**src/rtl/pipe_stage_mem_latch.sv**
```systemverilog
// rtl/pipe_stage_mem_latch.sv - EX/MEM pipeline register owning the data-memory request handshake
module pipe_stage_mem_latch #(
  parameter int WIDTH          = 32,
  parameter int CNT_W          = 8,
  parameter int TIMEOUT        = 200,
  parameter int CLEAR_ON_FLUSH = 1
) (
  input  logic             CLK,
  input  logic             RST,
  input  logic             stall_in,
  input  logic             flush_in,
  input  logic             valid_in,
  input  logic             dren_in,
  input  logic             dwen_in,
  input  logic [WIDTH-1:0] data_in,
  input  logic             dhit,
  output logic             valid_out,
  output logic [WIDTH-1:0] data_out,
  output logic             dmemREN,
  output logic             dmemWEN,
  output logic             stall_out,
  output logic [CNT_W-1:0] wait_cnt,
  output logic             timeout
);

  localparam logic [1:0] IDLE = 2'd0;
  localparam logic [1:0] REQ  = 2'd1;
  localparam logic [1:0] DONE = 2'd2;

  localparam logic [31:0] TMO_M1 = (TIMEOUT > 0) ? 32'(TIMEOUT - 1) : 32'd0;

  logic [1:0]       state_q, state_d;
  logic             ren_q, ren_d;
  logic             wen_q, wen_d;
  logic             valid_q, valid_d;
  logic [WIDTH-1:0] data_q, data_d;
  logic [CNT_W-1:0] cnt_q, cnt_d;
  logic             tmo_q, tmo_d;
  logic             in_req, advance, tmo_hit;

  assign in_req    = (state_q == REQ);
  assign stall_out = in_req & ~dhit;
  assign advance   = ~stall_in & ~stall_out;
  assign dmemREN   = in_req & ren_q;
  assign dmemWEN   = in_req & wen_q;
  assign valid_out = valid_q;
  assign data_out  = data_q;
  assign wait_cnt  = cnt_q;
  assign timeout   = tmo_q;

  assign tmo_hit = (TIMEOUT != 0) && stall_out && (32'(cnt_q) == TMO_M1);

  always_comb begin
    state_d = state_q;
    ren_d   = ren_q;
    wen_d   = wen_q;
    valid_d = valid_q;
    data_d  = data_q;
    cnt_d   = cnt_q;
    tmo_d   = tmo_q | tmo_hit;
    if (flush_in) begin
      state_d = IDLE;
      ren_d   = 1'b0;
      wen_d   = 1'b0;
      valid_d = 1'b0;
      cnt_d   = '0;
      if (CLEAR_ON_FLUSH != 0) data_d = '0;
    end else if (advance) begin
      // A served REQ advances on the same edge, so back-to-back memory ops need no bubble.
      data_d  = data_in;
      valid_d = valid_in;
      ren_d   = valid_in & dren_in;
      wen_d   = valid_in & dwen_in;
      state_d = (valid_in & (dren_in | dwen_in)) ? REQ : IDLE;
      cnt_d   = '0;
    end else begin
      case (state_q)
        REQ: begin
          if (dhit) state_d = DONE;
          else if (cnt_q != '1) cnt_d = cnt_q + 1'b1;
        end
        DONE:    state_d = DONE;
        default: state_d = IDLE;
      endcase
    end
  end

  always_ff @(posedge CLK or posedge RST) begin
    if (RST) begin
      state_q <= IDLE;
      ren_q   <= 1'b0;
      wen_q   <= 1'b0;
      valid_q <= 1'b0;
      data_q  <= '0;
      cnt_q   <= '0;
      tmo_q   <= 1'b0;
    end else begin
      state_q <= state_d;
      ren_q   <= ren_d;
      wen_q   <= wen_d;
      valid_q <= valid_d;
      data_q  <= data_d;
      cnt_q   <= cnt_d;
      tmo_q   <= tmo_d;
    end
  end

endmodule

```
**config.mk**
```make
export PLATFORM = ihp-sg13g2
export DESIGN_NAME = pipe_stage_mem_latch
export DESIGN_NICKNAME = d
export VERILOG_FILES = /design/src/rtl/pipe_stage_mem_latch.sv
export SDC_FILE = /design/constraint.sdc
export NUM_CORES = 1
export LEC_CHECK = 0
export BUFFER_PORTS_ARGS = -buffer_cell sg13g2_buf_1
export CAP_MARGIN = 20
export CORE_ASPECT_RATIO = 1.1
export CORE_UTILIZATION = 25
export CTS_CLUSTER_SIZE = 4
export DETAILED_ROUTE_END_ITERATION = 16
export PLACE_DENSITY_LB_ADDON = 0.2
export RECOVER_POWER = 25
export SYNTH_ARGS = -nofsm -noshare
export SYNTH_HDL_FRONTEND = slang
export SYNTH_SLANG_ARGS = --single-unit
```
**constraint.sdc**
```tcl
create_clock -name CLK -period 2 [get_ports CLK]
set_input_delay 0.4 -clock CLK [delete_from_list [all_inputs] [get_ports CLK]]
set_output_delay 0.4 -clock CLK [all_outputs]
set_load 0.02 [all_outputs]
```
* Word level (Yosys, flattened, before mapping) *
Index checks and enable logic that the tools add are counted.

cells by class
  $add $sub $neg = 1
  $mul = 0
  divide/modulo/power cells = 0
  order comparisons = 0
  equal/unequal tests = 6
  shifts and indexed selects = 0
  mux-type cells = 18
  bitwise logic cells = 12
  reductions and logical operators = 5

operator list
  cell                                                   number
  two-way mux 32 bit                                     2
  two-way mux 8 bit                                      5
  adder 8 x 1 -> 8 bit, second input constant            1
  equality test 8 bit, second input constant             1
  inequality test 8 bit, second input constant           1
  bitwise AND 1 bit                                      7
  two-way mux 1 bit                                      7
  two-way mux 2 bit                                      3
  nonzero test 3 bit                                     2
  inequality test 4 x 3 -> 1 bit, second input constant  1
  one-hot mux 2 bit (2 select lines)                     1
  inequality test 3 x 2 -> 1 bit, second input constant  1
  NOT 1 bit                                              3
  AND reduction 3 bit                                    1
  equality test 2 x 1 -> 1 bit, second input constant    1
  equality test 2 bit, second input constant             1
  OR 1 bit                                               2
  nonzero test 2 bit                                     1
  logical AND 1 bit                                      1

storage, ports and cells
  register bits after elaboration = 46
  latch bits = 0
  RAM bits = 0
  bits in read-only memories = 0
  input bits = 40
  output and inout port bits = 45
  memories = 0

* Depth between registers and ports, before layout *
Gate-level depths: netlist (run 1).

  depth after elaboration = 6
  mapped depth = 6
  mapped depth without buffers = 4

* Worst setup path after synthesis (run 1) *
OpenSTA, ideal clock, no wires.

  path type = input port to output port
  start = input dhit
  end = output stall_out
  arrival time = 0.701 ns
  data required time = 1.600 ns
  setup slack = 0.899 ns
  stages on the path = 3
  path buffers = 1
  cells stage by stage = inv_1 and2_1 buf_1

between the ends
  longest elaborated chain between the ends = 2

ends and longest elaborated chain
  element             RTL line  source
  start: declaration  16        input logic dhit,
  NOT 1 bit           42        assign stall_out = in_req & ~dhit;
  bitwise AND 1 bit   42
  end: declaration    21        output logic stall_out,

Every way passes these cells.

* Worst setup path after layout (run 1) *
  start = register state_q[0]
  end = output stall_out

between the ends
  longest elaborated chain between the ends = 2

ends and longest elaborated chain
  element                       RTL line  source
  start: declaration            32        logic [1:0] state_q, state_d;
  start signal: assignment      98        state_q <= state_d;
  equality test 2 x 1 -> 1 bit  41        assign in_req = (state_q == REQ);
  bitwise AND 1 bit             42

Every way passes these cells.

==> flow_summary.yaml, run 1 <==
clock_tree:
  cts_tree: "done"
  clk_pin_slew_worst_paths_ns: 0.05
  insertion_delay_ns: 0.23
  h-tree-depth: 3
  cts.sinks: 46
  numCtsBuffers: 9
  cts_root_buffer: "buf_4"
  cts_buffer_depth: 2
  cts_resized: 0
  cts_hold_buf: 0
  postCtsSetupRepairBufs: 0
status:
  outcome: "finished, final reports clean"
power_and_ir_drop:
  peakVddDrop_uv: 3690
  leakage_nw: 622
  pwr_density_cell_mw_per_mm2: 399
worst_setup_path:
  crit_type: "flop to output port"
  cp-start-kind: "flop"
  cp-end-kind: "output port"
  cp_max_fo: 8
  rr_startpoint: "state_q[0]"
  cp.arrival_ns: 1.05
  cp.required_ns: 1.60
  startpoint: "state_q[0]"
routing:
  drt_iter0_markers: 44
  dr_wl_metal4_um: 13
  first_pass_iters: 4
  vias: 1773
  viasPerCell: 5.46
  wl_um: 8460
  ant_nets: 0
  wl_metal3_um: 3890
  drc: 0
  drt-metal2-wl_um: 4560
  post_drt_wl_per_cell_um: 26.0
logic_synthesis:
  yosysUniqueCellTypes: 24
  ys_ff_latch: 46
  synth_area_mm2: 0.00373
  yosys_warnings: 1
  avgSynthCellArea_um2: 17.2
  syn-num-nets: 257
  yosysSeqAreaShare_pct: 60.5
  syn_inst: 217
die:
  dieHeight_um: 163
  core_mm2: 0.0144
  die_area_mm2: 0.0247
  taps: 0
  initial_utilization_pct: 25.8
  die_width_um: 151
  rows: 33
  io_pins: 85
final_layout:
  nFillCells: 1013
  final_common_cell: "buf_1"
  instances_no_fill: 325
  n_antenna_cell: 0
  final_cell_mix: "109 x buf_1, 69 x nand2_1, 46 x dfrbpq_1"
  finalNetCount: 365
  syn2layout_area_growth_pct: 22.1
  drive_above_1_share_pct: 3.38
sta:
  worst_pin_slew_ns: 0.246
  drv_fanout: 0
  hold_viol_final: 0
  setup_tns_ns: 0
  slew_headroom_pct: 90.2
  rsz0062_at_grt: "no"
  fin_crit_ns: 1.45
  finalClockSkew_ns: 0.00259
  fmax_mhz: 687
  setup_viol: 0
  maxSlewViolCount: 0
  post-route-period-util_pct: 72.7
grt:
  grt_max_degree: 9
  grt_pass1_wl_um: 13200
  overflow: 0
  grt_pass1_vias: 1985
  grt_util_all_layers_pct: 4.95
  antenna_found_initial: 0
placed_design:
  port_buffers: 84
  place_inst: 314
  hpwl_um: 6700
  routabilityCongestion: 0.499
min_path:
  worstHoldStart: "timeout"
  hp-class: "flop to flop"
run:
  drv_cap: 0
## cell families (layout without fill, tap and decap cells)
| logic type | after synthesis | after routing | synth area share, % |
|---|---|---|---|
| and+or+nand+nor | 107 | 107 | 23.8 |
| xor gates and xnor gates | 1 | 1 | 0.389 |
| DFF | 46 | 46 | 60.5 |
| buffers and inverters | 18 | 126 | 4.04 |
| AOI/OAI and AO/OA | 45 | 45 | 11.3 |
## state kept, by name (all words and copies together), names as in the netlist
name / count
timeout: 1
wen_q: 1
ren_q: 1
state_q: 2
valid_out: 1
data_out: 32
wait_cnt: 8
## layer usage
layer | part of all wire, % | global-route usage (%) | up-vias
Metal2 | 54 | 12.6 | 792
Metal1 | - | - | 977
Metal5 | 0 | 0 | -
Metal4 | 0.15 | 0 | 0
Metal3 | 46 | 7.82 | 4
## worst paths after layout
| kind | endpoint | slack (ns) | depth (start not counted) |
|---|---|---|---|
| hold reg to reg | timeout | 0.29 | 1 |
| setup / recovery | stall_out | 0.55 | 3 |
| setup reg to reg | data_out[23] | 0.69 | 6 |
| min in group asynchronous | data_out[25] | 0.53 | 2 |
| max in group asynchronous | wait_cnt[6] | 0.98 | 4 |
| hold / removal | timeout | 0.29 | 1 |
## worst max-delay path: stages, from the launching register on
cell and delay (ns):
dfrbpq_1 0.19, nor2b_1 0.24, and2_1 0.23, buf_1 0.16
## report_power, final
group	switching (W)	internal [W]
logic	0.0000935	0.0000485
registers	0.0000113	0.00129
clock network	0.000206	0.000168
## cell type report
class                           instances  area (µm²)  share of cell area, %
Inverter                                5        27.2                  0.598
Multi-Input combinational cell        153        1310                   28.9
Clock buffer                            9         131                   2.87
Sequential cell                        46        2250                   49.5
Clock inverter                          2        10.9                  0.239
Timing Repair Buffer                  110         815                   17.9
## metrics by stage
stage	hold WS, ns	utilization, %	area (µm²)	total power, W	setup slack, ns
2_1_floorplan	0.272	-	3730	0.00139	0.589
3_3_place_gp	0.272	30.7	4430	0.00146	0.615
3_5_place_dp	0.277	30.7	4430	0.00146	0.616
4_1_cts	0.291	31.6	4570	0.00184	0.614
5_1_grt	0.290	31.5	4550	0.00189	0.421
6_report	0.287	31.5	4550	0.00181	0.545
## synthesized netlist by cell type
master    instances  area (µm²)
a21o_1            1        12.7
a21oi_1          41         372
a21oi_2           1        14.5
a221oi_1          1        14.5
and2_1            7        63.5
and3_1            4        50.8
and4_1            3        43.5
buf_1             8        58.1
buf_2             3        27.2
buf_4             1        14.5
buf_8             1        23.6
dfrbpq_1         46        2250
inv_1             5        27.2
nand2_1          69         501
nand2b_1          1        9.07
nand2b_2          1        14.5
nand3_1           7        63.5
nand4_1           2        21.8
nor2_1            2        14.5
nor2b_1           2        18.1
nor2b_2           1        12.7
nor3_1            8        72.6
o21ai_1           1        9.07
xnor2_1           1        14.5
Power figures use the tool's default switching activity.
==> run 2, diff against run 1 <==
Clock period 2 ns to 1.5 ns, I/O delays scaled along.
==> run 2 against run 1 <==
Worst setup slack worse by 0.30 ns. Via count up 2.4%. Clock-buffer cell count unchanged. Power up 34%. Non-clock buffer count up 3. Global-route usage down 0.064 points. Final cell count up 0.92%. Flip-flop and latch count unchanged. Cell area up 1.3%. Critical path depth unchanged. Combinational power up 39%. Largest power group unchanged.
==> flow_summary.yaml, run 2 (synthesis gave the netlist of run 1 again) <==
status:
  outcome: "finished, final reports clean"
routing:
  drt_iter0_markers: 66
  drt-metal2-wl_um: 4580
  ant_nets: 0
  vias: 1816
  dr_wl_metal4_um: 63
  wl_metal3_um: 3850
  wl_um: 8490
  drc: 0
  first_pass_iters: 4
  viasPerCell: 5.54
  post_drt_wl_per_cell_um: 25.9
grt:
  grt_util_all_layers_pct: 4.89
  grt_pass1_wl_um: 13300
  antenna_found_initial: 0
  overflow: 0
  grt_max_degree: 9
  grt_pass1_vias: 1973
final_layout:
  final_common_cell: "buf_1"
  nFillCells: 1003
  finalNetCount: 368
  syn2layout_area_growth_pct: 23.7
  n_antenna_cell: 0
  final_area_mm2: 0.00461
  drive_above_1_share_pct: 5.18
  largest_reg_flops: 32
  final_cell_mix: "108 x buf_1, 69 x nand2_1, 46 x dfrbpq_1"
power_and_ir_drop:
  power.total_w: 0.00242
  leakage_nw: 621
  pwr_density_cell_mw_per_mm2: 526
  peakVddDrop_uv: 5450
sta:
  setup_slack_ns: 0.249
  finalClockSkew_ns: 0.00393
  hold_ws_ns: 0.229
  hold_viol_final: 0
  maxSlewViolCount: 0
  setup_viol: 0
  fin_crit_ns: 1.25
  rsz0062_at_grt: "no"
  drv_fanout: 0
  worst_pin_slew_ns: 0.200
  post-route-period-util_pct: 83.4
  fmax_mhz: 799
  setup_tns_ns: 0
  slew_headroom_pct: 92.0
worst_setup_path:
  crit_type: "flop to output port"
  cp_max_fo: 8
  cp.arrival_ns: 0.95
  cp-start-kind: "flop"
  cp.required_ns: 1.20
  r2r_cells: 6
  reg2reg_setup_slack_ns: 0.37
  rr_startpoint: "state_q[0]"
  cp-end-kind: "output port"
  reg2reg_to: "data_out[26]"
  startpoint: "state_q[0]"
  crit_path_end: "stall_out"
placed_design:
  place_area_mm2: 0.00447
  hpwl_um: 6810
  pre_cts_slack_ns: 0.293
  port_buffers: 84
  routabilityCongestion: 0.500
clock_tree:
  cts.sinks: 46
  numCtsBuffers: 9
  postCtsSetupRepairBufs: 0
  cts_buffer_depth: 2
  cts_resized: 0
  insertion_delay_ns: 0.23
  cts_root_buffer: "buf_4"
  h-tree-depth: 3
  cts_tree: "done"
  cts_hold_buf: 0
  clk_pin_slew_worst_paths_ns: 0.05
run:
  drv_cap: 0
die:
  taps: 0
  die_width_um: 151
  rows: 33
  die_area_mm2: 0.0247
  io_pins: 85
  initial_utilization_pct: 25.8
  dieHeight_um: 163
  core_mm2: 0.0144
min_path:
  hp-class: "primary input to flop"
## run 2: changes by cell type in the layout (fill, tap and decap cells not counted)
cell,change
buf_2,+2
buf_1,-1
buf_4,+1
buf_8,+1
nand2b_1,-1
nand2b_2,+1
nor2b_1,-1
nor2b_2,+1
## run 2: critical path, cell delays in order, from the launching register on
cell	delay, ns
dfrbpq_1	0.20
nor2b_2	0.17
and2_1	0.20
buf_1	0.16
## run 2: final cells by class
cell class	count	area, µm²	area share (%)
flip-flops and latches	46	2250	48.9
multi-input cells	153	1320	28.7
repair buffers	113	864	18.7
clock buffers	9	131	2.83
inverters	5	27.2	0.591
clock inverters	2	10.9	0.236
## run 2: worst min path at each step
stage / start / endpoint / slack [ns] / cells past startpoint
after CTS: data_in[16] / data_out[16] / 0.21 / 3
after global placement: timeout / timeout / 0.27 / 1
after detailed placement: timeout / timeout / 0.28 / 1
final: data_in[16] / data_out[16] / 0.23 / 3
after floorplan: ren_q / ren_q / 0.27 / 2
after global routing: data_in[9] / data_out[9] / 0.21 / 3
## run 2: where the power goes
part / internal (W) / switching [W]
Combinational: 0.0000707 / 0.000126
Sequential: 0.00171 / 0.0000157
Clock: 0.000225 / 0.000272
Total: 0.00201 / 0.000413
## run 2: metal layers
| metal | part of all wire (%) | track usage (%) |
|---|---|---|
| Metal2 | 54 | 12.6 |
| Metal4 | 0.74 | 0 |
| Metal3 | 45 | 7.62 |
| Metal5 | 0 | 0 |
## run 2: stage by stage
stage                     instances  util, %
after floorplan                 217        -
after global placement          317     31.0
after detailed placement        317     31.0
after CTS                       328     32.0
after global routing            328     31.9
final                           328     31.9
==> run 3, diff against run 2 <==
Clock period 1.5 ns to 1.3 ns, I/O delays scaled along.
==> run 3 against run 2 <==
Global-route usage increased by 0.11 points. Clock skew is 0.00071 ns higher. Via count decreased by 0.11%. Power grew 16%. Cell area rose by 0.31%. Non-clock buffer count grew 5. Routed wire length grew 1.1%. Register-to-register slack worse by 0.21 ns. First-iteration DRC count up 7.6%. Combinational power up 15%. Critical path type unchanged. Critical endpoint unchanged. Largest cell class unchanged. Largest power group unchanged.
==> flow_summary.yaml, run 3 (synthesis gave the netlist of run 1 again) <==
final_layout:
  register_area_mm2: 0.00225
  final_cell_mix: "115 x buf_1, 69 x nand2_1, 46 x dfrbpq_1"
  drive_above_1_share_pct: 4.80
  n_antenna_cell: 0
  utilization_pct: 32.0
  final_common_cell: "buf_1"
  nFillCells: 980
  final_area_mm2: 0.00462
  syn2layout_area_growth_pct: 24.1
  multiInputGateArea_mm2: 0.00132
  largest_reg_flops: 32
  finalNetCount: 373
  instances_no_fill: 333
clock_tree:
  insertion_delay_ns: 0.24
  cts.sinks: 46
  cts_root_buffer: "buf_4"
  h-tree-depth: 3
  cts_tree: "done"
  cts_buffer_depth: 2
  clk_pin_slew_worst_paths_ns: 0.05
  numCtsBuffers: 9
die:
  core_mm2: 0.0144
  taps: 0
  die_area_mm2: 0.0247
  io_pins: 85
  die_width_um: 151
  initial_utilization_pct: 25.8
  rows: 33
  dieHeight_um: 163
routing:
  drc: 0
  vias: 1814
  drt_iter0_markers: 71
  wl_um: 8580
  viasPerCell: 5.45
  first_pass_iters: 4
  post_drt_wl_per_cell_um: 25.8
  ant_nets: 0
power_and_ir_drop:
  leakage_nw: 624
  pwr_density_cell_mw_per_mm2: 606
  peakVddDrop_uv: 5680
  power.total_w: 0.00280
worst_setup_path:
  r2r_cells: 5
  cp-start-kind: "flop"
  cp.required_ns: 1.04
  crit_chain: "nor2b_2 > and2_2 > buf_1"
  cp.depth: 3
  crit_slowest_cell: "dfrbpq_1"
  cp.arrival_ns: 0.89
  critPathTopFamily: "simple AND/OR/NAND/NOR gates"
  path_buf_inv: 1
  cp_max_fo: 6
  cp-end-kind: "output port"
  crit_type: "flop to output port"
  critPathMaxStageDelay_ns: 0.20
sta:
  finalClockSkew_ns: 0.00464
  setup_viol: 0
  setup_tns_ns: 0
  worst_pin_slew_ns: 0.247
  fmax_mhz: 867
  post-route-period-util_pct: 88.7
  fin_crit_ns: 1.15
  slew_headroom_pct: 90.2
  hold_viol_final: 0
  maxSlewViolCount: 0
  rsz0062_at_grt: "no"
  drv_fanout: 0
placed_design:
  port_buffers: 84
  hpwl_um: 6770
  routabilityCongestion: 0.514
  place_area_mm2: 0.00452
  place_inst: 319
grt:
  grt_pass1_wl_um: 13300
  grt_util_all_layers_pct: 5.00
  overflow: 0
  grt_max_degree: 9
  antenna_found_initial: 0
  grt_pass1_vias: 1920
run:
  drv_cap: 0
min_path:
  worstHoldPathCells: 3
  hp-class: "primary input to flop"
status:
  outcome: "finished, final reports clean"
## run 3: metal layers
layer   global-route usage, %  part of all wire, %  routed length, µm  up-vias
Metal1                      -                    -                  -      999
Metal3                   7.87                   45               3890       13
Metal2                   12.8                   54               4610      802
Metal4                      0                  1.0                 88        0
Metal5                      0                    0                  0        -
## run 3: worst paths after layout
path	from	endpoint	slack [ns]
max	state_q[0]	stall_out	0.15
min reg2reg	timeout	timeout	0.28
min	data_in[21]	data_out[21]	0.18
max reg2reg	state_q[0]	data_out[1]	0.16
max in group asynchronous	RST	data_out[12]	0.35
min in group asynchronous	RST	data_out[30]	0.39
## run 3: per-stage QoR
| stage | worst slack [ns] | hold WS [ns] |
|---|---|---|
| 6_report | 0.147 | 0.179 |
| 5_1_grt | 0.0185 | 0.140 |
| 4_1_cts | 0.0377 | 0.164 |
| 3_5_place_dp | 0.116 | 0.274 |
| 3_3_place_gp | 0.149 | 0.272 |
| 2_1_floorplan | 0.0288 | 0.272 |
## run 3: area by class of cell
type / count / share of cell area (%)
multi-input combinational: 153 / 28.6
timing repair buffer: 118 / 19.0
inverter: 5 / 0.589
clock buffer: 9 / 2.83
clock inverter: 2 / 0.235
sequential: 46 / 48.7
## run 3: power by group
group | total (W) | internal (W) | switching, W
clock | 0.000581 | 0.000259 | 0.000321
sequential | 0.00200 | 0.00198 | 0.0000180
combinational | 0.000226 | 0.0000798 | 0.000146
## run 3: what timing repair did
action / in CTS / in global routing
endpoints found under the setup margin: 0 / 1
setup buffers: 0 / 3
endpoints found under the hold margin: 0 / 0
hold buffers: 0 / 0
gates resized for setup: 0 / 1
## run 3: worst register-to-register path: stages, from the launching register on
cell	delay [ns]
dfrbpq_1	0.20
nor2b_2	0.17
a21o_1	0.25
buf_1	0.23
nand2_1	0.09
a21oi_1	0.07
